This run uses the ASAP7 PDK with modified .lib files. The gates' delay, capacitance and power values were changed, so the results differ from those of the original ASAP7. The other PDK files (.lef, .gds, wire RC) are unchanged.

### src/rtl/out_port_uart_tx.sv
// out_port_uart_tx
// Output port fed by the CPU controller's OUT instruction. Each 16-bit
// result word is buffered in a small FIFO and sent over an 8N1 serial
// line as two bytes: high byte first, then low byte. The FIFO absorbs
// bursts of OUT instructions against the much slower serial rate. Words
// that arrive while the FIFO is full are dropped, and a sticky flag
// records that this happened.

module out_port_uart_tx #(
   parameter int DEPTH        = 8,    // FIFO depth in words, power of two, >= 2
   parameter int CLKS_PER_BIT = 434   // clock cycles per serial bit, >= 2
) (
   input  logic                     clock,
   input  logic                     reset,
   input  logic                     out_valid,
   input  logic [15:0]              out_data,
   output logic                     tx,
   output logic                     busy,
   output logic [$clog2(DEPTH):0]   fifo_count,
   output logic                     overflow
);

   localparam int PTR_W  = $clog2(DEPTH);
   localparam int CNT_W  = PTR_W + 1;
   localparam int BAUD_W = $clog2(CLKS_PER_BIT);

   localparam logic [BAUD_W-1:0] BAUD_LAST  = BAUD_W'(CLKS_PER_BIT - 1);
   localparam logic [CNT_W-1:0]  FULL_COUNT = CNT_W'(DEPTH);
   localparam logic [2:0]        LAST_BIT   = 3'd7;

   typedef enum logic [1:0] {
      IDLE  = 2'd0,
      START = 2'd1,
      DATA  = 2'd2,
      STOP  = 2'd3
   } state_t;

   // ------------------------------------------------------------------
   // State
   // ------------------------------------------------------------------
   state_t              state_reg,    state_next;
   logic [BAUD_W-1:0]   baud_reg,     baud_next;
   logic [2:0]          bit_idx_reg,  bit_idx_next;
   logic                byte_sel_reg, byte_sel_next;
   logic                tx_reg,       tx_next;

   logic [PTR_W-1:0]    wr_ptr_reg,   wr_ptr_next;
   logic [PTR_W-1:0]    rd_ptr_reg,   rd_ptr_next;
   logic [CNT_W-1:0]    count_reg,    count_next;
   logic                overflow_reg, overflow_next;

   // Word storage and the word currently being serialised. The holding
   // register is the registered read port of the storage array, so the
   // low byte of a frame is immune to FIFO activity during that frame.
   logic [15:0]         mem [DEPTH];
   logic [15:0]         hold_reg;

   logic                pop;
   logic                push;
   logic                baud_done;
   logic                fifo_empty;
   logic [7:0]          cur_byte;

   assign baud_done  = (baud_reg == BAUD_LAST);
   assign fifo_empty = (count_reg == '0);

   // Byte selection: byte_sel=0 picks the high byte, 1 the low byte.
   genvar gi;
   generate
      for (gi = 0; gi < 8; gi++) begin : g_byte_mux
         assign cur_byte[gi] = byte_sel_reg ? hold_reg[gi] : hold_reg[gi + 8];
      end
   endgenerate

   // ------------------------------------------------------------------
   // Transmit FSM: next state, baud/bit counters and FIFO pop request
   // ------------------------------------------------------------------
   always_comb begin
      state_next    = state_reg;
      baud_next     = baud_reg;
      bit_idx_next  = bit_idx_reg;
      byte_sel_next = byte_sel_reg;
      pop           = 1'b0;

      case (state_reg)
         IDLE: begin
            // The baud counter is held at zero while idle.
            baud_next = '0;
            if (!fifo_empty) begin
               pop           = 1'b1;
               byte_sel_next = 1'b0;
               state_next    = START;
            end
         end

         START: begin
            if (baud_done) begin
               baud_next    = '0;
               bit_idx_next = 3'd0;
               state_next   = DATA;
            end else begin
               baud_next = baud_reg + 1'b1;
            end
         end

         DATA: begin
            if (baud_done) begin
               baud_next = '0;
               if (bit_idx_reg == LAST_BIT) begin
                  state_next = STOP;
               end else begin
                  bit_idx_next = bit_idx_reg + 1'b1;
               end
            end else begin
               baud_next = baud_reg + 1'b1;
            end
         end

         STOP: begin
            if (baud_done) begin
               baud_next = '0;
               if (!byte_sel_reg) begin
                  // Low byte of the same word follows with no idle gap.
                  byte_sel_next = 1'b1;
                  state_next    = START;
               end else if (!fifo_empty) begin
                  // Next word starts straight away.
                  pop           = 1'b1;
                  byte_sel_next = 1'b0;
                  state_next    = START;
               end else begin
                  state_next = IDLE;
               end
            end else begin
               baud_next = baud_reg + 1'b1;
            end
         end

         default: begin
            state_next = IDLE;
            baud_next  = '0;
         end
      endcase
   end

   // ------------------------------------------------------------------
   // FIFO bookkeeping: a full FIFO still accepts a word when a pop
   // happens on the same edge; otherwise the word is dropped.
   // ------------------------------------------------------------------
   always_comb begin
      push          = out_valid && ((count_reg != FULL_COUNT) || pop);
      wr_ptr_next   = push ? wr_ptr_reg + 1'b1 : wr_ptr_reg;
      rd_ptr_next   = pop  ? rd_ptr_reg + 1'b1 : rd_ptr_reg;
      overflow_next = overflow_reg | (out_valid & ~push);

      case ({push, pop})
         2'b10:   count_next = count_reg + 1'b1;
         2'b01:   count_next = count_reg - 1'b1;
         default: count_next = count_reg;
      endcase
   end

   // ------------------------------------------------------------------
   // Serial line value for the coming bit period, registered below so
   // tx only ever changes on a clock edge.
   // ------------------------------------------------------------------
   always_comb begin
      case (state_next)
         START:   tx_next = 1'b0;
         DATA:    tx_next = cur_byte[bit_idx_next];
         default: tx_next = 1'b1;
      endcase
   end

   // Control state register with asynchronous clear; a reset abandons
   // any frame in flight and returns the line high immediately.
   always_ff @(posedge clock or posedge reset) begin
      if (reset) begin
         state_reg    <= IDLE;
         baud_reg     <= '0;
         bit_idx_reg  <= '0;
         byte_sel_reg <= 1'b0;
         tx_reg       <= 1'b1;
         wr_ptr_reg   <= '0;
         rd_ptr_reg   <= '0;
         count_reg    <= '0;
         overflow_reg <= 1'b0;
      end else begin
         state_reg    <= state_next;
         baud_reg     <= baud_next;
         bit_idx_reg  <= bit_idx_next;
         byte_sel_reg <= byte_sel_next;
         tx_reg       <= tx_next;
         wr_ptr_reg   <= wr_ptr_next;
         rd_ptr_reg   <= rd_ptr_next;
         count_reg    <= count_next;
         overflow_reg <= overflow_next;
      end
   end

   // Word storage write port.
   always_ff @(posedge clock) begin
      if (push) begin
         mem[wr_ptr_reg] <= out_data;
      end
   end

   // Registered read port: the head word moves into the holding register
   // on a pop. On a full-FIFO push+pop both pointers address the same
   // slot and the old (head) word is read before it is overwritten.
   always_ff @(posedge clock) begin
      if (pop) begin
         hold_reg <= mem[rd_ptr_reg];
      end
   end

   assign tx         = tx_reg;
   assign busy       = (state_reg != IDLE) | (count_reg != '0);
   assign fifo_count = count_reg;
   assign overflow   = overflow_reg;

endmodule

### config.mk
export PLATFORM = asap7
export DESIGN_NAME = out_port_uart_tx
export DESIGN_NICKNAME = d
export VERILOG_FILES = /design/src/rtl/out_port_uart_tx.sv
export SDC_FILE = /design/constraint.sdc
export NUM_CORES = 1
export LEC_CHECK = 0
export BUFFER_PORTS_ARGS = -buffer_cell BUFx2_ASAP7_75t_R
export CAP_MARGIN = 20
export CORE_ASPECT_RATIO = 0.5
export CORE_UTILIZATION = 62
export CORNER = TC
export CTS_CLUSTER_DIAMETER = 30
export DETAILED_ROUTE_END_ITERATION = 16
export PLACE_DENSITY_LB_ADDON = 0.1
export SYNTH_ARGS = -nofsm -noshare
export SYNTH_HDL_FRONTEND = slang
export SYNTH_SLANG_ARGS = --single-unit
export TC_NLDM_LIB_FILES = /design/modified/asap7sc7p5t_AO_RVT_TT_nldm_211120.lib /design/modified/asap7sc7p5t_INVBUF_RVT_TT_nldm_220122.lib /design/modified/asap7sc7p5t_OA_RVT_TT_nldm_211120.lib /design/modified/asap7sc7p5t_SIMPLE_RVT_TT_nldm_211120.lib /design/modified/asap7sc7p5t_SEQ_RVT_TT_nldm_220123.lib
export TNS_END_PERCENT = 100
### constraint.sdc
# times in ps, capacitances in fF
create_clock -name clock -period 497 [get_ports clock]
set_clock_uncertainty 5 [all_clocks]
set_input_delay 74.55 -clock clock [delete_from_list [all_inputs] [get_ports clock]]
set_output_delay 74.55 -clock clock [all_outputs]
set_load 1 [all_outputs]
### asap7_excerpts/config.mk
# Some lines of asap7/config.mk
# A value set with ?= is a default, which the design's own settings replace.
export DONT_USE_CELLS          = *x1p*_ASAP7* *xp*_ASAP7*
export DONT_USE_CELLS          += SDF* ICG*
export IO_PLACER_H             ?= M4
export IO_PLACER_V             ?= M5
export PLACE_DENSITY ?= 0.60
export MIN_ROUTING_LAYER       ?= M2
export MIN_CLK_ROUTING_LAYER   ?= M4
export MAX_ROUTING_LAYER       ?= M7
### asap7_excerpts/tech.lef
# Some lines of asap7/lef/asap7_tech_1x_201209.lef
LAYER M2
  TYPE ROUTING ;
  DIRECTION HORIZONTAL ;
  WIDTH 0.018 ;
  PITCH 0.045 0.036 ;
END M2
LAYER M3
  TYPE ROUTING ;
  DIRECTION VERTICAL ;
  PITCH 0.036 ;
  WIDTH 0.018 ;
END M3
LAYER M4
  TYPE ROUTING ;
  DIRECTION HORIZONTAL ;
  PITCH 0.048 ;
  WIDTH 0.024 ;
END M4
LAYER M5
  TYPE ROUTING ;
  DIRECTION VERTICAL ;
  PITCH 0.048 ;
  WIDTH 0.024 ;
END M5
LAYER M6
  TYPE ROUTING ;
  DIRECTION HORIZONTAL ;
  PITCH 0.064 ;
  WIDTH 0.032 ;
END M6
LAYER M7
  TYPE ROUTING ;
  DIRECTION VERTICAL ;
  PITCH 0.064 ;
  WIDTH 0.032 ;
  TYPE ROUTING ;
  DIRECTION VERTICAL ;
END M7
# Some lines of asap7/lef/asap7sc7p5t_28_R_1x_220121a.lef
SITE asap7sc7p5t
  CLASS CORE ;
  SIZE 0.054 BY 0.270 ;
END asap7sc7p5t
### asap7_excerpts/setRC.tcl
# Some lines of asap7/setRC.tcl
# Resistance in kohm and capacitance in fF, per um of wire. Final timing uses extracted values instead.
set_layer_rc -layer M2 -resistance 4.62311E-02 -capacitance 1.84542E-01
set_layer_rc -layer M3 -resistance 3.63251E-02 -capacitance 1.53955E-01
set_layer_rc -layer M4 -resistance 2.03083E-02 -capacitance 1.89434E-01
set_layer_rc -layer M5 -resistance 1.93005E-02 -capacitance 1.71593E-01
set_layer_rc -layer M6 -resistance 1.18619E-02 -capacitance 1.76146E-01
set_layer_rc -layer M7 -resistance 1.25311E-02 -capacitance 1.47030E-01
set_wire_rc -signal -resistance 3.23151E-02 -capacitance 1.73323E-01
set_wire_rc -clock -resistance 5.13971E-02 -capacitance 1.44549E-01
### asap7_excerpts/modified/cells.lib
/* modified .lib: these are not the original PDK's values */
/* An excerpt, not the whole library; the values are the modified ones that the flow read. It holds,
   for a selection of cell families, the type with the most total area after synthesis of run 1.
   Some cells of the worst setup path after layout of run 1 are included. Some of that path's arcs
   have their delay table, with only the index points near the path's slews and loads. Where several
   tables fit an arc's edges, the slowest sets its delay; tables that set no delay on this path are
   left out. Further tables are examples, with their first few index points only. Units and nominal
   conditions, the same in each file, are given once. Other cells, attributes and tables are
   omitted. */
/* /design/modified/asap7sc7p5t_AO_RVT_TT_nldm_211120.lib (modified) */
library (asap7sc7p5t_AO_RVT_TT_nldm_211120) {
  delay_model : table_lookup;
  capacitive_load_unit (1,ff);
  leakage_power_unit : "1pW";
  time_unit : "1ps";
  voltage_unit : "1V";
  nom_voltage : 0.7;
  lu_table_template (delay_template_7x7_x1) {
    variable_1 : input_net_transition;
    variable_2 : total_output_net_capacitance;
  }
  power_lut_template (power_template_7x7_x1) {
    variable_1 : input_transition_time;
    variable_2 : total_output_net_capacitance;
  }
  cell (AO21x1_ASAP7_75t_R) {
    area : 0.08748;
    leakage_power () {
      value : 185.639;
    }
    pin (Y) {
      direction : output;
      function : "(A1 * A2) + (B)";
      internal_power () {
        related_pin : "B";
        when : "(!A1 * !A2)";
        rise_power (power_template_7x7_x1) {
          index_1 ("5, 10, 20");
          index_2 ("0.72, 1.44, 2.88");
          values ( \
            "0.119265, 0.124049, 0.127965", \
            "0.114356, 0.11887, 0.12293", \
            "0.109546, 0.11335, 0.118474" \
          );
        }
      }
    }
    pin (A1) {
      direction : input;
      capacitance : 0.472621;
    }
    pin (A2) {
      direction : input;
      capacitance : 0.484517;
    }
    pin (B) {
      direction : input;
      capacitance : 0.485126;
    }
  }
  cell (AO21x2_ASAP7_75t_R) {
    area : 0.10206;
    pin (Y) {
      direction : output;
      function : "(A1 * A2) + (B)";
      timing () {
        related_pin : "B";
        timing_sense : positive_unate;
        timing_type : combinational;
        when : "(!A1 * A2)";
        cell_fall (delay_template_7x7_x1) {
          index_1 ("10, 20");
          index_2 ("1.44, 2.88");
          values ( \
            "22.9014, 25.8967", \
            "25.1029, 28.1188" \
          );
        }
      }
    }
    pin (A1) {
      direction : input;
      capacitance : 0.472888;
    }
    pin (A2) {
      direction : input;
      capacitance : 0.48603;
    }
    pin (B) {
      direction : input;
      capacitance : 0.486579;
    }
  }
}
/* /design/modified/asap7sc7p5t_INVBUF_RVT_TT_nldm_220122.lib (modified) */
library (asap7sc7p5t_INVBUF_RVT_TT_nldm_211120) {
  lu_table_template (delay_template_7x7_x1) {
    variable_1 : input_net_transition;
    variable_2 : total_output_net_capacitance;
  }
  cell (BUFx2_ASAP7_75t_R) {
    area : 0.0729;
    leakage_power () {
      value : 109.141;
    }
    pin (Y) {
      direction : output;
      function : "A";
    }
    pin (A) {
      direction : input;
      capacitance : 0.448794;
    }
  }
  cell (BUFx6f_ASAP7_75t_R) {
    area : 0.1458;
    pin (Y) {
      direction : output;
      function : "A";
      timing () {
        related_pin : "A";
        timing_sense : positive_unate;
        timing_type : combinational;
        cell_rise (delay_template_7x7_x1) {
          index_1 ("80, 160");
          index_2 ("5.76, 11.52, 23.04");
          values ( \
            "44.3353, 50.0061, 60.3924", \
            "56.2923, 62.2518, 72.6727" \
          );
        }
      }
    }
    pin (A) {
      direction : input;
      capacitance : 1.01041;
    }
  }
  cell (INVx1_ASAP7_75t_R) {
    area : 0.04374;
    leakage_power () {
      value : 54.7399;
    }
    pin (Y) {
      direction : output;
      function : "!A";
      timing () {
        related_pin : "A";
        timing_sense : negative_unate;
        timing_type : combinational;
        cell_rise (delay_template_7x7_x1) {
          index_1 ("5, 10, 20");
          index_2 ("0.72, 1.44, 2.88");
          values ( \
            "8.08137, 11.5143, 18.2233", \
            "10.1783, 13.5906, 20.2561", \
            "13.564, 17.8643, 24.7626" \
          );
        }
      }
    }
    pin (A) {
      direction : input;
      capacitance : 0.576533;
    }
  }
}
/* /design/modified/asap7sc7p5t_OA_RVT_TT_nldm_211120.lib (modified) */
library (asap7sc7p5t_OA_RVT_TT_nldm_211120) {
  lu_table_template (delay_template_7x7_x1) {
    variable_1 : input_net_transition;
    variable_2 : total_output_net_capacitance;
  }
  cell (OA211x2_ASAP7_75t_R) {
    area : 0.11664;
    leakage_power () {
      value : 183.797;
    }
    pin (Y) {
      direction : output;
      function : "(A1 * B * C) + (A2 * B * C)";
      timing () {
        related_pin : "A1";
        timing_sense : positive_unate;
        timing_type : combinational;
        cell_rise (delay_template_7x7_x1) {
          index_1 ("20, 40");
          index_2 ("2.88, 5.76, 11.52");
          values ( \
            "33.6056, 40.2917, 52.1681", \
            "39.1868, 45.8862, 57.7739" \
          );
        }
      }
    }
    pin (A1) {
      direction : input;
      capacitance : 0.385593;
    }
    pin (A2) {
      direction : input;
      capacitance : 0.408357;
    }
    pin (B) {
      direction : input;
      capacitance : 0.311111;
    }
    pin (C) {
      direction : input;
      capacitance : 0.319519;
    }
  }
}
/* /design/modified/asap7sc7p5t_SIMPLE_RVT_TT_nldm_211120.lib (modified) */
library (asap7sc7p5t_SIMPLE_RVT_TT_nldm_211120) {
  lu_table_template (delay_template_7x7_x1) {
    variable_1 : input_net_transition;
    variable_2 : total_output_net_capacitance;
  }
  power_lut_template (power_template_7x7_x1) {
    variable_1 : input_transition_time;
    variable_2 : total_output_net_capacitance;
  }
  cell (AND3x1_ASAP7_75t_R) {
    area : 0.08748;
    leakage_power () {
      value : 82.6232;
    }
    pin (Y) {
      direction : output;
      function : "(A * B * C)";
      timing () {
        related_pin : "C";
        timing_sense : positive_unate;
        timing_type : combinational;
        cell_rise (delay_template_7x7_x1) {
          index_1 ("10, 20, 40");
          index_2 ("5.76, 11.52, 23.04");
          values ( \
            "61.5818, 91.997, 152.431", \
            "63.869, 94.2769, 154.704", \
            "68.055, 98.497, 158.92" \
          );
        }
      }
    }
    pin (A) {
      direction : input;
      capacitance : 0.448214;
    }
    pin (B) {
      direction : input;
      capacitance : 0.420291;
    }
    pin (C) {
      direction : input;
      capacitance : 0.41974;
    }
  }
  cell (FAx1_ASAP7_75t_R) {
    area : 0.20412;
    leakage_power () {
      value : 246.139;
    }
    pin (CON) {
      direction : output;
      function : "(!A * !B) + (!A * !CI) + (!B * !CI)";
      timing () {
        related_pin : "A";
        timing_sense : negative_unate;
        timing_type : combinational;
        cell_rise (delay_template_7x7_x1) {
          index_1 ("5, 10, 20");
          index_2 ("0.72, 1.44");
          values ( \
            "20.9836, 27.1391", \
            "22.7315, 28.9457", \
            "25.8591, 32.0655" \
          );
        }
      }
    }
    pin (SN) {
      direction : output;
      function : "(A * B * !CI) + (A * !B * CI) + (!A * B * CI) + (!A * !B * !CI)";
    }
    pin (A) {
      direction : input;
      capacitance : 1.95485;
    }
    pin (B) {
      direction : input;
      capacitance : 2.13648;
    }
    pin (CI) {
      direction : input;
      capacitance : 1.59907;
    }
  }
  cell (NAND2x1_ASAP7_75t_R) {
    area : 0.08748;
    leakage_power () {
      value : 135.941;
    }
    pin (Y) {
      direction : output;
      function : "(!A) + (!B)";
      timing () {
        related_pin : "B";
        timing_sense : negative_unate;
        timing_type : combinational;
        cell_fall (delay_template_7x7_x1) {
          index_1 ("20, 40, 80");
          index_2 ("0.72, 1.44");
          values ( \
            "10.8287, 13.8953", \
            "13.6779, 17.9132", \
            "16.94, 22.6712" \
          );
        }
      }
    }
    pin (A) {
      direction : input;
      capacitance : 0.930772;
    }
    pin (B) {
      direction : input;
      capacitance : 0.930911;
    }
  }
  cell (NOR2x1_ASAP7_75t_R) {
    area : 0.08748;
    leakage_power () {
      value : 111.605;
    }
    pin (Y) {
      direction : output;
      function : "(!A * !B)";
      timing () {
        related_pin : "B";
        timing_sense : negative_unate;
        timing_type : combinational;
        cell_fall (delay_template_7x7_x1) {
          index_1 ("20, 40");
          index_2 ("0.72, 1.44");
          values ( \
            "13.4344, 17.0592", \
            "17.57, 22.5106" \
          );
        }
      }
      internal_power () {
        related_pin : "B";
        rise_power (power_template_7x7_x1) {
          index_1 ("5, 10");
          index_2 ("0.72, 1.44");
          values ( \
            "0.275978, 0.281387", \
            "0.267228, 0.275551" \
          );
        }
      }
    }
    pin (A) {
      direction : input;
      capacitance : 1.13154;
    }
    pin (B) {
      direction : input;
      capacitance : 1.14941;
    }
  }
  cell (OR3x1_ASAP7_75t_R) {
    area : 0.08748;
    leakage_power () {
      value : 154.107;
    }
    pin (Y) {
      direction : output;
      function : "(A) + (B) + (C)";
    }
    pin (A) {
      direction : input;
      capacitance : 0.461377;
    }
    pin (B) {
      direction : input;
      capacitance : 0.431388;
    }
    pin (C) {
      direction : input;
      capacitance : 0.431611;
    }
  }
  cell (OR5x1_ASAP7_75t_R) {
    area : 0.11664;
    pin (Y) {
      direction : output;
      function : "(A) + (B) + (C) + (D) + (E)";
      timing () {
        related_pin : "E";
        timing_sense : positive_unate;
        timing_type : combinational;
        cell_fall (delay_template_7x7_x1) {
          index_1 ("10, 20, 40");
          index_2 ("0.72, 1.44, 2.88");
          values ( \
            "57.6973, 63.3032, 72.3378", \
            "60.0344, 65.6467, 74.6738", \
            "64.0403, 69.6696, 78.684" \
          );
        }
      }
    }
    pin (A) {
      direction : input;
      capacitance : 0.402996;
    }
    pin (B) {
      direction : input;
      capacitance : 0.36634;
    }
    pin (C) {
      direction : input;
      capacitance : 0.365045;
    }
    pin (D) {
      direction : input;
      capacitance : 0.365536;
    }
    pin (E) {
      direction : input;
      capacitance : 0.394636;
    }
  }
  cell (TIEHIx1_ASAP7_75t_R) {
    area : 0.04374;
    leakage_power () {
      value : 0.99959;
    }
    pin (H) {
      direction : output;
      function : "1";
    }
  }
  cell (XNOR2x2_ASAP7_75t_R) {
    area : 0.16038;
    leakage_power () {
      value : 241.268;
    }
    pin (Y) {
      direction : output;
      function : "(A * B) + (!A * !B)";
      timing () {
        related_pin : "A";
        timing_sense : positive_unate;
        timing_type : combinational;
        when : "B";
        cell_rise (delay_template_7x7_x1) {
          index_1 ("5, 10");
          index_2 ("1.44, 2.88, 5.76");
          values ( \
            "25.6957, 30.0322, 37.4794", \
            "27.0505, 31.3865, 38.8352" \
          );
        }
      }
    }
    pin (A) {
      direction : input;
      capacitance : 0.748944;
    }
    pin (B) {
      direction : input;
      capacitance : 0.724068;
    }
  }
}
/* /design/modified/asap7sc7p5t_SEQ_RVT_TT_nldm_220123.lib (modified) */
library (asap7sc7p5t_SEQ_RVT_TT_nldm_220123) {
  lu_table_template (delay_template_7x7) {
    variable_1 : input_net_transition;
    variable_2 : total_output_net_capacitance;
  }
  power_lut_template (passive_power_template_7x1) {
    variable_1 : input_transition_time;
  }
  cell (DFFASRHQNx1_ASAP7_75t_R) {
    area : 0.37908;
    pin (QN) {
      direction : output;
      function : "IQN";
      timing () {
        related_pin : "CLK";
        timing_sense : non_unate;
        timing_type : rising_edge;
        cell_rise (delay_template_7x7) {
          index_1 ("20, 40");
          index_2 ("1.44, 2.88, 5.76");
          values ( \
            "47.4076, 53.9723, 64.8317", \
            "51.6913, 58.2644, 69.1268" \
          );
        }
      }
    }
    pin (CLK) {
      direction : input;
      capacitance : 0.421238;
    }
    pin (D) {
      direction : input;
      capacitance : 0.511128;
    }
    pin (RESETN) {
      direction : input;
      capacitance : 0.673209;
    }
    pin (SETN) {
      direction : input;
      capacitance : 0.9823;
    }
    ff (IQN,IQNN) {
      clear : "!SETN";
      clocked_on : "CLK";
      next_state : "!D";
      preset : "!RESETN";
    }
  }
  cell (DFFHQNx1_ASAP7_75t_R) {
    area : 0.2916;
    leakage_power () {
      value : 183.79;
    }
    pin (QN) {
      direction : output;
      function : "IQN";
    }
    pin (CLK) {
      direction : input;
      capacitance : 0.43201;
      internal_power () {
        when : "(!D * !QN)";
        fall_power (passive_power_template_7x1) {
          index_1 ("5, 10");
          values ( \
            "0.74025, 0.735822" \
          );
        }
      }
    }
    pin (D) {
      direction : input;
      capacitance : 0.508528;
    }
    ff (IQN,IQNN) {
      clocked_on : "CLK";
      next_state : "!D";
    }
  }
}
# results with the modified .lib
* The excerpt's cells in the synthesized netlist of run 1 *
cells by type
  library cell                   count  area (sq um)
  DFFHQNx1                       144    41.990
  AO21x1                         133    11.635
  DFFASRHQNx1                    27     10.235
  NOR2x1                         102    8.923
  OA211x2                        69     8.048
  NAND2x1                        77     6.736
  AND3x1                         53     4.636
  INVx1                          106    4.636
  OR3x1                          48     4.199
  BUFx2                          45     3.280
  AO21x2                         30     3.062
  XNOR2x2                        8      1.283
  BUFx6f                         7      1.021
  OR5x1                          6      0.700
  FAx1                           1      0.204
  TIEHIx1                        1      0.044
  types not in the excerpt (18)  99     12.583
  all cells                      956    123.216

* Worst setup path after layout of run 1, arc by arc *
Extracted parasitics: loads include the wires, and delays are computed at the effective capacitance, not at the whole load.

start of the path
  kind = flip-flop to flip-flop
  launch clock arrival = 109.4 ps

arcs
  library cell  pins       edges         wire delay to the input (ps)  input slew (ps)  fanout  load capacitance (fF)  arc delay (ps)
  DFFASRHQNx1   CLK -> QN  rise -> rise  0.0                           20.4             5       3.70                   57.0
  NAND2x1       B -> Y     rise -> fall  0.2                           36.6             1       0.44                   11.6
  OR5x1         E -> Y     fall -> fall  0.0                           13.0             2       1.29                   62.8
  OR5x1         E -> Y     fall -> fall  0.2                           25.4             3       2.17                   71.2
  AOI21x1       A2 -> Y    fall -> rise  0.3                           34.9             4       2.13                   20.0
  OA211x2       A1 -> Y    rise -> rise  0.2                           27.0             10      7.26                   44.6
  AND3x1        C -> Y     rise -> rise  1.4                           39.9             7       8.12                   79.9
  BUFx6f        A -> Y     rise -> rise  1.3                           105.3            16      14.72                  55.5
  NOR2x1        B -> Y     rise -> fall  3.8                           39.8             1       0.56                   16.4
  AO21x2        B -> Y     fall -> fall  0.0                           15.9             1       0.72                   22.7

at the end point
  arrival = 558.5 ps
  required time = 596.6 ps
  slack = 38.1 ps

# results with the modified .lib
==> out/summary.md, run 1 <==
Critical path capture point type: a flop. Summed over all failing endpoints, the final setup total negative slack is 0 ps. For the pin with the worst max-slew slack, the measured transition is 251 ps.

For the total count of hold-check failures in the final report, the log shows 0. TritonCTS built the clock tree. The worst max-slew margin expressed relative to the limit is 0.216. The effective utilization at floorplan was 0.638; the first-pass iteration count of the detailed router was 4. Routability-driven placement finished with a final weighted congestion of 0.587. Dividing the detail-routed via count by the number of cells gives 7.56. The average cell area after synthesis came out at 0.129 um^2.

Once detailed placement completed, the half-perimeter wirelength came to 1.47 mm. Timing would allow up to 2.18 GHz. The path category of the worst min-delay check was input pin to flop.

The number of nets with antenna violations after detailed routing came out at 0. STA classifies the critical path startpoint as a flop. Launch point of the worst reg-to-reg path: baud_reg[3].

Data on the critical path is required at its endpoint by 597 ps. The logs give 0 for the antenna diode instance count and 3.55 mm for the wire length of the first global-routing pass. Synthesis produced a netlist whose cell count is 956. CTS saw 171 sinks.

The worst hold path terminates at mem[1][14]. TritonCTS created 17 clock buffers. After floorplanning, the core was sized to cover 193 um^2.

The part of the cycle the worst path needs was 0.923. The floorplan has 36 rows. The tools report the number of max-slew violations in the final report as 0. The count of cells in the finished layout, fillers not included, comes to 1,077. The run finished with clean final reports. During placement, the flow inserted port buffers numbering 25. The static leakage was 116 nW.

The worst hold path begins at out_data[14]. Time the worst path needs with I/O delays and setup: 459 ps. Of all nets on the critical path, the largest fanout is 16. The die covers 263 um^2. The synthesized netlist contains 34 unique library cells. Setup violations remaining at the end of the flow were counted as 0. The number of placed instances, taps included, is 1,030. Root cell of the clock tree: BUFx4_ASAP7_75t_R.

The logs give 948 um for the M2 routed wirelength after detailed routing and 1.01 mm for the routed wire length on M3. The combinational family with the most area after synthesis is compound AO/OA/AOI/OAI gates. The worst hold path was traced through 3 stages. In this run, post-CTS hold repair placed 16 buffers.

The post-synthesis xor/xnor area fraction came out at 0.0130. The via count of the first global-routing pass is 7,313, and the total vias in the final route is 8,138. The M2 track demand over resource was 0.265.

The part of the Yosys area used for sequential elements was 0.424; the number of flip-flops in the largest register was 128. In this run the register-to-register setup slack is 38 ps. Arithmetic-cell share of the synthesized area counting full adders, half adders and majority gates: 0.00166. Number of DRC violations after detailed-routing iteration 0: 181. After clock tree synthesis, the setup repair step added 0 buffers.

The total routing resource utilization after global routing came out at 0.108. The clock reaches the later pin of the worst-skew pair after 111 ps. The power density over the cells is 14,400 nW/um^2, and the logic depth of the worst register-to-register path is 9. The warning count from the yosys run is 1. From synthesis to final layout, the design area changed by 4.37%. In this run the count of I/O pins placed on the die edge is 26. The worst register-to-register path ends at mem[5][7].

The synthesized design contains 171 register bits. The pin count of the biggest net entering global routing is 37. The run gives 207 um as the M4 routed wirelength. CTS built an H-tree with a depth of 4. Dividing the detail-routed wire length by the instance count gives 2.06 um. For this run the aggregate overflow at the end of global routing stands at 0. The start-to-end type of the worst setup path is flop to flop. Timing startpoint of the critical path: baud_reg[3]. The fraction of M3 tracks used by global routing came out at 0.204. The floorplan die width is 21.9 um. Clock-pin slew was measured on the worst setup and hold paths at 21 ps. M2 is the most crowded layer. The logs give 1,013 for the number of nets at the end of the flow and 2 for the maximum buffer depth of the clock tree.

The post-cts repair resize count is 0, and the detailed-route wire length is 2.22 mm. Max-cap violations in this run came to 0. The M4 demand-to-capacity share in global routing was 0.0269.

The worst-case IR drop observed on VDD is 4020 uV. Data arrives at the worst endpoint at 559 ps. The logs give 123 um^2 for the synthesized area and 0 for the remaining routing DRC violations. The worst-case hold slack was 18.7 ps. The share of synthesized cell area in and, or, nand and nor gates came out at 0.228.

Fraction of final layout cells sized beyond drive strength 1: 0.254. The die is 12.0 um tall. The synthesized-area fraction occupied by ao, oa, aoi and oai cells is 0.230. Setup repair after global routing left no endpoint under its margin.
-- through the flow --
stage               worst slack (ps)  utilization  area, um^2  power [mW]
floorplan                       69.8            -         124        1.56
global placement                61.1        0.636         123        1.59
detailed placement              52.1        0.636         123        1.60
CTS                             43.4        0.666         129        1.85
global route                    26.5        0.666         129        1.90
finish                          38.1        0.666         129        1.85
-- how the worst max path moves through the flow --
stage / endpoint / slack, ps / cells after the start
after floorplan: mem[1][10] / 70 / 12
after global placement: mem[5][8] / 61 / 9
after detailed placement: mem[5][7] / 52 / 9
after CTS: mem[5][7] / 43 / 9
after global routing: mem[5][7] / 27 / 9
final: mem[5][7] / 38 / 9
-- layout make-up --
cell class | count | area, um^2
timing repair buffer | 66 | 5.58
clock buffer | 20 | 3.67
tap | 72 | 2.10
tie | 27 | 1.18
sequential | 171 | 52.2
multi-input combinational | 604 | 58.3
inverter | 106 | 4.64
clock inverter | 11 | 0.860
fill | 1064 | 64.6
-- critical path, cell delays in order (launching register included) --
cell and delay, ps:
DFFASRHQNx1_ASAP7_75t_R 57, NAND2x1_ASAP7_75t_R 12, OR5x1_ASAP7_75t_R 63, OR5x1_ASAP7_75t_R 71, AOI21x1_ASAP7_75t_R 20, OA211x2_ASAP7_75t_R 45
AND3x1_ASAP7_75t_R 80, BUFx6f_ASAP7_75t_R 56, NOR2x1_ASAP7_75t_R 16, AO21x2_ASAP7_75t_R 23
-- placed cells by master (no fill, tap or decap), types with 3 or more instances in the layout --
master	n
AND4x1_ASAP7_75t_R	6
AO21x2_ASAP7_75t_R	30
INVx2_ASAP7_75t_R	5
NAND2x1_ASAP7_75t_R	77
DFFASRHQNx1_ASAP7_75t_R	27
DFFHQNx1_ASAP7_75t_R	144
OA21x2_ASAP7_75t_R	26
AOI211x1_ASAP7_75t_R	3
BUFx2_ASAP7_75t_R	42
BUFx6f_ASAP7_75t_R	7
INVx1_ASAP7_75t_R	106
AO21x1_ASAP7_75t_R	133
NOR2x1_ASAP7_75t_R	102
OR4x1_ASAP7_75t_R	4
OR2x2_ASAP7_75t_R	3
OA211x2_ASAP7_75t_R	69
AO211x2_ASAP7_75t_R	4
TIEHIx1_ASAP7_75t_R	27
OR5x1_ASAP7_75t_R	6
OAI21x1_ASAP7_75t_R	3
XNOR2x2_ASAP7_75t_R	8
BUFx3_ASAP7_75t_R	18
AND3x1_ASAP7_75t_R	53
BUFx10_ASAP7_75t_R	16
INVx4_ASAP7_75t_R	4
OR3x1_ASAP7_75t_R	48
AND2x2_ASAP7_75t_R	14
-- routing by layer --
layer | vias up | share of wire
M1 | 3250 | -
M2 | 4444 | 0.43
M3 | 394 | 0.45
M4 | 48 | 0.093
M5 | 2 | 0.023
M6 | 0 | 0.0014
M7 | - | 0
-- cells in the mapped netlist (all sizes together) --
cell type	n	area share
NAND2	77	0.055
AOI21	2	0.0019
DFFHQN	144	0.34
AOI211	3	0.0043
OA211	69	0.065
BUF	74	0.065
TIEHI	1	0.00035
XOR2	2	0.0026
NOR3	2	0.0026
AO32	2	0.0019
AO21	163	0.12
AO221	2	0.0024
AND2	14	0.0099
AND3	53	0.038
AO211	4	0.0076
INV	106	0.038
OAI21	3	0.0028
OA21	26	0.022
FA	1	0.0017
OA22	2	0.0024
NOR2	102	0.072
OR3	48	0.034
AND4	6	0.0050
AO22	1	0.0011
DFFASRHQN	27	0.083
AND5	1	0.00095
XNOR2	8	0.010
OR2	3	0.0021
OR5	6	0.0057
OR4	4	0.0033
-- cells by family (layout without fill, tap and decap cells) --
kind of cell,Yosys count,count (layout)
and+or+nand+nor,316,316
other,1,27
AOI/OAI and AO/OA,277,277
adders and majority gates,1,1
xor gates and xnor gates,10,10
DFF,171,171
buffers and inverters,180,203
-- power breakdown --
part,switching (mW),internal [mW]
clock,0.143,0.122
combinational,0.218,0.354
sequential,0.116,0.893
total,0.477,1.37
Note: power is estimated with default switching activity, not from simulation.
==> inputs of run 2 (changes only) <==
--- a/config.mk
+++ b/config.mk
@@ -8,11 +8,10 @@
 export BUFFER_PORTS_ARGS = -buffer_cell BUFx2_ASAP7_75t_R
 export CAP_MARGIN = 20
 export CORE_ASPECT_RATIO = 0.5
-export CORE_UTILIZATION = 62
+export CORE_UTILIZATION = 36
 export CORNER = TC
 export CTS_CLUSTER_DIAMETER = 30
 export DETAILED_ROUTE_END_ITERATION = 16
-export PLACE_DENSITY_LB_ADDON = 0.1
 export SYNTH_ARGS = -nofsm -noshare
 export SYNTH_HDL_FRONTEND = slang
 export SYNTH_SLANG_ARGS = --single-unit
--- a/constraint.sdc
+++ b/constraint.sdc
@@ -3,4 +3,4 @@
 set_clock_uncertainty 5 [all_clocks]
 set_input_delay 74.55 -clock clock [delete_from_list [all_inputs] [get_ports clock]]
 set_output_delay 74.55 -clock clock [all_outputs]
-set_load 1 [all_outputs]
+set_load 2 [all_outputs]
# results with the modified .lib
==> run 2 against run 1 <==
  * Largest cell class unchanged
  * Routed wire length rose by 7.3%
  * First-iteration DRC count down 12%
  * Core utilization decreased by 28 points
  * Worst hold slack got worse by 12 ps
  * Sequential cell count stayed put
  * Critical endpoint is now tx
  * Global-route usage shrank 3.8 points
  * Count of clock-buffer cells in the layout fell by 2
  * Largest power group unchanged
  * Cell count is 2.8% higher
==> out/summary.md, run 2 (synthesis results as in run 1) <==
Traced cell by cell, the critical path runs through AND2x2, AND5x1, AND4x1, AO221x1, INVx1, AND4x1, OR4x1, OA22x2, OA21x2. The worst IR drop on VDD is 3870 uV (-3.8%), and the wire length of the first global-routing pass is 3.72 mm (+4.6%). The cts-stage hold buffer count came out at 0 (-16). The run gives 528 ps (-31 ps) as the data arrival time at the worst-slack endpoint. The logs give 4 (unchanged) for the first-pass iteration count of the detailed router and 8,038 (-1.2%) for the total vias in the final route. The tools report the site row count as 48 (+33%). The overall overflow remaining after global route was 0 (unchanged).

The clock-pin slew of the registers on the worst-case setup and hold paths was 18 ps (-3 ps); the pin slew with the least headroom to its limit was 240 ps (-10.7 ps). In the layout the commonest cells are 144 x DFFHQNx1_ASAP7_75t_R, 133 x AO21x1_ASAP7_75t_R, 106 x INVx1_ASAP7_75t_R, 102 x NOR2x1_ASAP7_75t_R, 77 x NAND2x1_ASAP7_75t_R. The tools report the worst slack at placement as 70.7 ps (+18.6 ps).

The run gives 1.56 mm (+5.7%) as the final HPWL from detailed placement. The average detailed-routed wire length per instance works out to 2.15 um (+4.4%). The effective utilization at floorplan came out at 0.364 (-0.274). The slowest stage of the critical path is the AND5x1_ASAP7_75t_R cell. The worst hold path belongs to the class input pin to flop. The required time reported for the critical path endpoint is 584 ps (-13 ps), and the total count of hold-check failures in the final report is 0 (unchanged). For the number of max-slew violations in the final report, the log shows 0 (unchanged). The run gives 83 (+120%) as the pin count of the biggest net entering global routing.

The signed area change from the synthesized netlist to the final layout was 6.51%. The y dimension of the die works out to 15.1 um (+26%). The post-CTS repair timing setup buffer count came out at 0 (unchanged). The overall power of the completed layout was 1.96 mW (+6.0%); the fraction of final layout cells sized beyond drive strength 1 was 0.239 (-0.0144). The logs give 0.171 (-0.0937) for the M2 track demand over resource and 2 (unchanged) for the maximum buffer depth of the clock tree. The logs give 0 (unchanged) for the post-cts repair resize count and 117 nW (+1.1%) for the static leakage. The total of max-cap violations came out at 0 (unchanged). The area of the die is 425 um^2 (+62%).

The core box area came out at 339 um^2 (+75%). The run gives 0.551 (-6.1%) as the routability congestion estimate from global placement. The total buffers and inverters traversed by the critical path is 1 (unchanged). The logs give 17 (unchanged) for the clock buffer count from CTS and 0.0238 (-0.00311) for the M4 demand-to-capacity share in global routing. The number of DRC violations after detailed-routing iteration 0 is 159 (-12%). The per-cell via count in the routed design came out at 7.26 (-3.9%). The deepest level of the CTS H-tree is 4 (unchanged).

Number of nets with antenna violations after detailed routing: 0 (unchanged). The critical path is of the flop to flop type. The fraction of M3 tracks used by global routing is 0.126 (-0.0777), and the time the worst path needs with I/O delays and setup is 441 ps (-18.1 ps). Setup repair after global routing left no endpoint under its margin.

The highest cell delay on the worst timing path was 98 ps (+18 ps). The part of the cycle the worst path needs was 0.887 (-0.0364). TritonCTS built the clock tree. For the number of filler cells placed in the layout, the log shows 1,572 (+48%). The worst setup margin is 56.1 ps (+18.1 ps).

The library cell used most frequently in the layout, excluding fill and tap cells, is DFFHQNx1_ASAP7_75t_R. The logs give 0 (unchanged) for the antenna diode instance count and 0 (unchanged) for the remaining routing DRC violations. The final number of setup-violating endpoints was 0 (unchanged).

Root cell of the clock tree: BUFx8_ASAP7_75t_R. The tools report the worst max-slew margin expressed relative to the limit as 0.249 (+0.0333). Broken down by cell family, the worst path's largest delay share belongs to simple AND/OR/NAND/NOR gates. The most congested layer reported by global routing was M2. The total negative setup slack came out at 0 ps (unchanged). The detailed-route wire length was 2.38 mm (+7.3%); the number of top-level pins was 26 (unchanged). The flow ran to the end, and the final reports show no timing, DRC or antenna violations.

The worst setup path is captured at a flop. The count of buffers from port buffering is 25 (unchanged), and the total routing resource utilization after global routing is 0.0693 (-0.0384). The tools report the number of nets at the end of the flow as 993 (-2.0%). The number of sinks on the clock net was 171 (unchanged); the power density over the cells was 14,900 nW/um^2 (+3.9%).

Nature of the critical path startpoint: a flop. For the clock insertion delay at the later pin of the skew report, the log shows 102 ps (-9 ps). The via count of the first global-routing pass was 7,201 (-1.5%). The number of flip-flops in the largest register was 128 (unchanged). In this design, the critical path's most frequently occurring cell is AND4x1_ASAP7_75t_R.

The upper clock frequency limit came out at 2.27 GHz (+4.1%). The peak fanout along the critical path came out at 13 (-3). The floorplan die width is 28.2 um (+28%).
-- run 2: layout make-up --
cell class	instances	area, um^2	area share
multi-input combinational	604	58.3	0.445
sequential	171	52.2	0.398
timing repair buffer	46	3.78	0.0288
tie	27	1.18	0.00900
clock buffer	18	5.42	0.0413
inverter	106	4.64	0.0353
clock inverter	14	2.13	0.0162
tap	121	3.53	0.0269
-- run 2: report_power, final --
part	internal [mW]	switching, mW	total [mW]
registers	0.895	0.117	1.01
clock network	0.193	0.180	0.373
logic	0.351	0.221	0.572
-- run 2: worst paths after layout --
path                                  end  cells past startpoint   startpoint  slack [ps]
max                                    tx                      9  baud_reg[3]          56
min reg2reg                    mem[6][11]                      2   mem[6][11]          48
max reg2reg                            tx                      9  baud_reg[3]          56
min                             mem[0][6]                      2  out_data[6]           6
min in group asynchronous  bit_idx_reg[0]                      2        reset          12
max in group asynchronous   wr_ptr_reg[2]                      3        reset         367
-- run 2: through the flow --
step	hold slack [ps]	utilization	area, um^2	cells
after global placement	48.0	0.365	124	1075
after CTS	1.43	0.387	131	1107
after detailed placement	48.0	0.365	124	1075
final	6.38	0.387	131	1107
after floorplan	46.9	-	124	982
after global routing	1.63	0.387	131	1107
-- run 2: worst register-to-register path, stage delays in order (launching register included) --
cell                     delay, ps
DFFASRHQNx1_ASAP7_75t_R         56
AND2x2_ASAP7_75t_R              34
AND5x1_ASAP7_75t_R              98
AND4x1_ASAP7_75t_R              55
AO221x1_ASAP7_75t_R             33
INVx1_ASAP7_75t_R               26
AND4x1_ASAP7_75t_R              30
OR4x1_ASAP7_75t_R               46
OA22x2_ASAP7_75t_R              27
OA21x2_ASAP7_75t_R              22
-- run 2: layer usage --
metal	up-vias	wire length (um)
M1	3211	-
M7	-	0
M5	2	55
M4	61	180
M3	344	1060
M6	0	0
M2	4420	1090
==> inputs of run 3 (changes only) <==
--- a/config.mk
+++ b/config.mk
@@ -7,11 +7,14 @@
 export LEC_CHECK = 0
 export BUFFER_PORTS_ARGS = -buffer_cell BUFx2_ASAP7_75t_R
 export CAP_MARGIN = 20
+export CELL_PAD_IN_SITES_DETAIL_PLACEMENT = 1
+export CELL_PAD_IN_SITES_GLOBAL_PLACEMENT = 1
 export CORE_ASPECT_RATIO = 0.5
 export CORE_UTILIZATION = 36
 export CORNER = TC
 export CTS_CLUSTER_DIAMETER = 30
 export DETAILED_ROUTE_END_ITERATION = 16
+export PLACE_DENSITY_LB_ADDON = 0.1
 export SYNTH_ARGS = -nofsm -noshare
 export SYNTH_HDL_FRONTEND = slang
 export SYNTH_SLANG_ARGS = --single-unit
# results with the modified .lib
==> run 3 against run 2 <==
  * Non-clock buffer count increased by 5
  * Sequential power about the same
  * Critical path type unchanged
  * Clock power decreased by 4%
  * Total power decreased by 0.58%
  * Maximum frequency increased by 0.56%
  * Sequential cell count unchanged
  * Core utilization about the same
  * Worst setup slack improved by 2.5 ps
  * Cell count increased by 0.27%
  * Routed wire length increased by 14%
  * Register-to-register slack improved by 2 ps
  * Sequential share of layout area about the same
==> out/summary.md, run 3 (synthesis results as in run 1) <==
The run finished with clean final reports. Time the worst path needs with I/O delays and setup: 438 ps (-2.46 ps). The run gives 583 ps (about the same) as the required time reported for the critical path endpoint. The remaining routing DRC violations came out at 0 (unchanged). The M4 routed wirelength was 162 um (-10%). The worst register-to-register path begins at baud_reg[3].

The tools report the M2 routed wirelength after detailed routing as 1.33 mm (+22%). The first-pass iteration count of the detailed router came out at 4 (unchanged). For the number of DRC violations after detailed-routing iteration 0, the log shows 243 (+53%). The run gives 1.80 mm (+16%) as the final HPWL from detailed placement. The worst setup margin is 58.6 ps (+2.46 ps). The root cell of the clock tree is BUFx8_ASAP7_75t_R. The logs give 0 (unchanged) for the cts-stage hold buffer count and 100 ps (-2 ps) for the clock insertion delay at the later pin of the skew report. The logs give 0.548 (-0.62%) for the routability congestion estimate from global placement and 0.511 mW (-1.2%) for the switching component of the power. The area of the die came out at 425 um^2 (unchanged).

The post-cts repair resize count came out at 0 (unchanged). The number of sinks on the clock net was 171 (unchanged). The net switching share of the total power is 0.263 (-0.00174), and the data arrival time at the worst-slack endpoint is 525 ps (-3 ps). The cell family contributing the most delay on the critical path is simple AND/OR/NAND/NOR gates. TritonCTS built the clock tree. The number of nets at the end of the flow is 998 (+0.50%), and the y dimension of the die is 15.1 um (unchanged). The internal power of the cells came out at 1.43 mW (-0.34%). The run gives 48 (unchanged) as the site row count. The total stage count of the critical path is 9 (unchanged). For the number of top-level pins, the log shows 26 (unchanged).

STA classifies the critical path startpoint as a flop. The tools report the deepest level of the CTS H-tree as 4 (unchanged). Worst slack at placement: 66.1 ps (-4.58 ps).

The clock buffer count from CTS was 17 (unchanged). Setup repair after global routing left no endpoint under its margin. For the detailed-route wire length, the log shows 2.72 mm (+14%).

Critical path capture point type: a flop. The power density over the cells is 14,800 nW/um^2 (-0.61%). Following the worst setup path forward leads to its endpoint at tx. The wire length of the first global-routing pass is 4.17 mm (+12%), and the floorplan die width is 28.2 um (unchanged). The tools report the total count of hold-check failures in the final report as 0 (unchanged). The path class of the tightest hold or removal check is input pin to flop. The highest cell delay on the worst timing path was 97 ps (about the same); the signed area change from the synthesized netlist to the final layout was 6.54% (about the same). The worst max-slew margin expressed relative to the limit was 0.227 (-0.0222). The routed wire length on M3 is 1.19 mm (+13%), and the per-cell via count in the routed design is 7.30 (+0.49%).

The fraction of final layout cells sized beyond drive strength 1 is 0.242 (+0.00231), and the upper clock frequency limit is 2.28 GHz (+0.56%). Walking the worst path, the cells encountered are AND2x2, AND5x1, AND4x1, AO221x1, INVx1, AND4x1, OR4x1, OA22x2, OA21x2. The pin slew with the least headroom to its limit works out to 247 ps (+7.10 ps). The logic depth of the worst register-to-register path is 9 (unchanged), and the post-CTS repair timing setup buffer count is 0 (unchanged).

The overall overflow remaining after global route came out at 0 (unchanged). The average detailed-routed wire length per instance was 2.45 um (+14%). The post-detailed-placement cell area is 124 um^2 (+0.35%). The total routing resource utilization after global routing was 0.0794 (+0.0101); the pin count of the biggest net entering global routing was 36 (-57%).

The logs give 0.296 (+0.004) for the share of total power in combinational logic and 7,619 (+5.8%) for the via count of the first global-routing pass. Total negative setup slack: 0 ps (unchanged). The register-to-register setup slack came out at 59 ps (+2 ps).

The clock-pin slew of the registers on the worst-case setup and hold paths is 20 ps (about the same). The number of flip-flops in the largest register works out to 128 (unchanged). The part of the cycle the worst path needs was 0.882 (-0.00494). The start-to-end type of the worst setup path is flop to flop. For the worst IR drop on VDD, the log shows 3060 uV (-21%). The cell type of the slowest stage on the worst timing path is AND5x1_ASAP7_75t_R. The peak fanout along the critical path works out to 13 (unchanged). The core box area was 339 um^2 (unchanged). Counting stages on the worst path, the most repeated cell is AND4x1_ASAP7_75t_R. Effective utilization at floorplan: 0.364 (unchanged). The maximum buffer depth of the clock tree is 2 (unchanged).

The critical path starts at baud_reg[3]. The total of max-cap violations was 0 (unchanged); the number of max-slew violations in the final report was 0 (unchanged). The total vias in the final route was 8,099 (+0.76%). The number of nets with antenna violations after detailed routing is 0 (unchanged), and the total buffers and inverters traversed by the critical path is 1 (unchanged).

The topmost layer with routed signal wires was M5. For the part of the power in the clock network, the log shows 0.184 (-0.006). Final number of setup-violating endpoints: 0 (unchanged). The run gives 117 nW (+0.11%) as the static leakage. The count of buffers from port buffering came out at 25 (unchanged). The antenna diode instance count came out at 0 (unchanged).

The number of cells traversed by the worst hold path came out at 2 (unchanged). The final instance area came out at 131 um^2 (about the same). The most common cell after layout, fill and taps aside was DFFHQNx1_ASAP7_75t_R. In this run the critical register-to-register path is captured at tx. For the fraction of power consumed by sequential logic, the log shows 0.520 (+0.003). The top cell types in the final layout, fill and taps aside, are 144 x DFFHQNx1_ASAP7_75t_R, 133 x AO21x1_ASAP7_75t_R, 106 x INVx1_ASAP7_75t_R, 102 x NOR2x1_ASAP7_75t_R, 77 x NAND2x1_ASAP7_75t_R.
## run 3: cell types whose count changed in the layout (fill, tap and decap cells not counted)
cell	change
BUFx3_ASAP7_75t_R	+5
INVx8_ASAP7_75t_R	-3
BUFx2_ASAP7_75t_R	+2
BUFx4f_ASAP7_75t_R	-1
CKINVDCx5p33_ASAP7_75t_R	+1
CKINVDCx8_ASAP7_75t_R	-1
INVx2_ASAP7_75t_R	-1
INVx4_ASAP7_75t_R	+1
INVx5_ASAP7_75t_R	+1
INVx6_ASAP7_75t_R	-1
## run 3: power by group through the flow
stage	combinational (mW)	clock [mW]	sequential, mW
floorplan	0.545	0	1.02
global route	0.609	0.378	1.02
finish	0.576	0.358	1.01
global placement	0.569	0	1.03
CTS	0.578	0.363	1.01
detailed placement	0.575	0	1.03
## run 3: layer usage
layer,vias up,GRT usage
M1,3219,-
M2,4587,0.205
M3,261,0.142
M4,32,0.0253
M5,0,0.0162
M6,0,0
M7,-,0
## run 3: layout make-up
cell class                      count  area, um^2
Sequential cell                   171        52.2
Inverter                          106        4.64
Timing Repair Buffer               51        4.21
Clock inverter                     11        1.71
Multi-Input combinational cell    604        58.3
Fill cell                        2010         207
Tap cell                          121        3.53
Clock buffer                       19        5.45
Tie cell                           27        1.18
## run 3: metrics by stage
stage | total power [mW] | hold WS, ps | cells | utilization
5_1_grt | 2.01 | 0.384 | 1110 | 0.388
2_1_floorplan | 1.57 | 46.9 | 982 | -
3_3_place_gp | 1.60 | 48.2 | 1080 | 0.366
6_report | 1.95 | 7.68 | 1110 | 0.388
4_1_cts | 1.96 | 2.80 | 1110 | 0.388
3_5_place_dp | 1.61 | 48.1 | 1080 | 0.366
## run 3: worst min path at each step
| stage | from | end |
|---|---|---|
| after global routing | out_data[13] | mem[1][13] |
| final | out_data[1] | mem[2][1] |
| after global placement | mem[7][5] | mem[7][5] |
| after floorplan | mem[6][0] | mem[6][0] |
| after detailed placement | mem[7][3] | mem[7][3] |
| after CTS | out_data[13] | mem[1][13] |
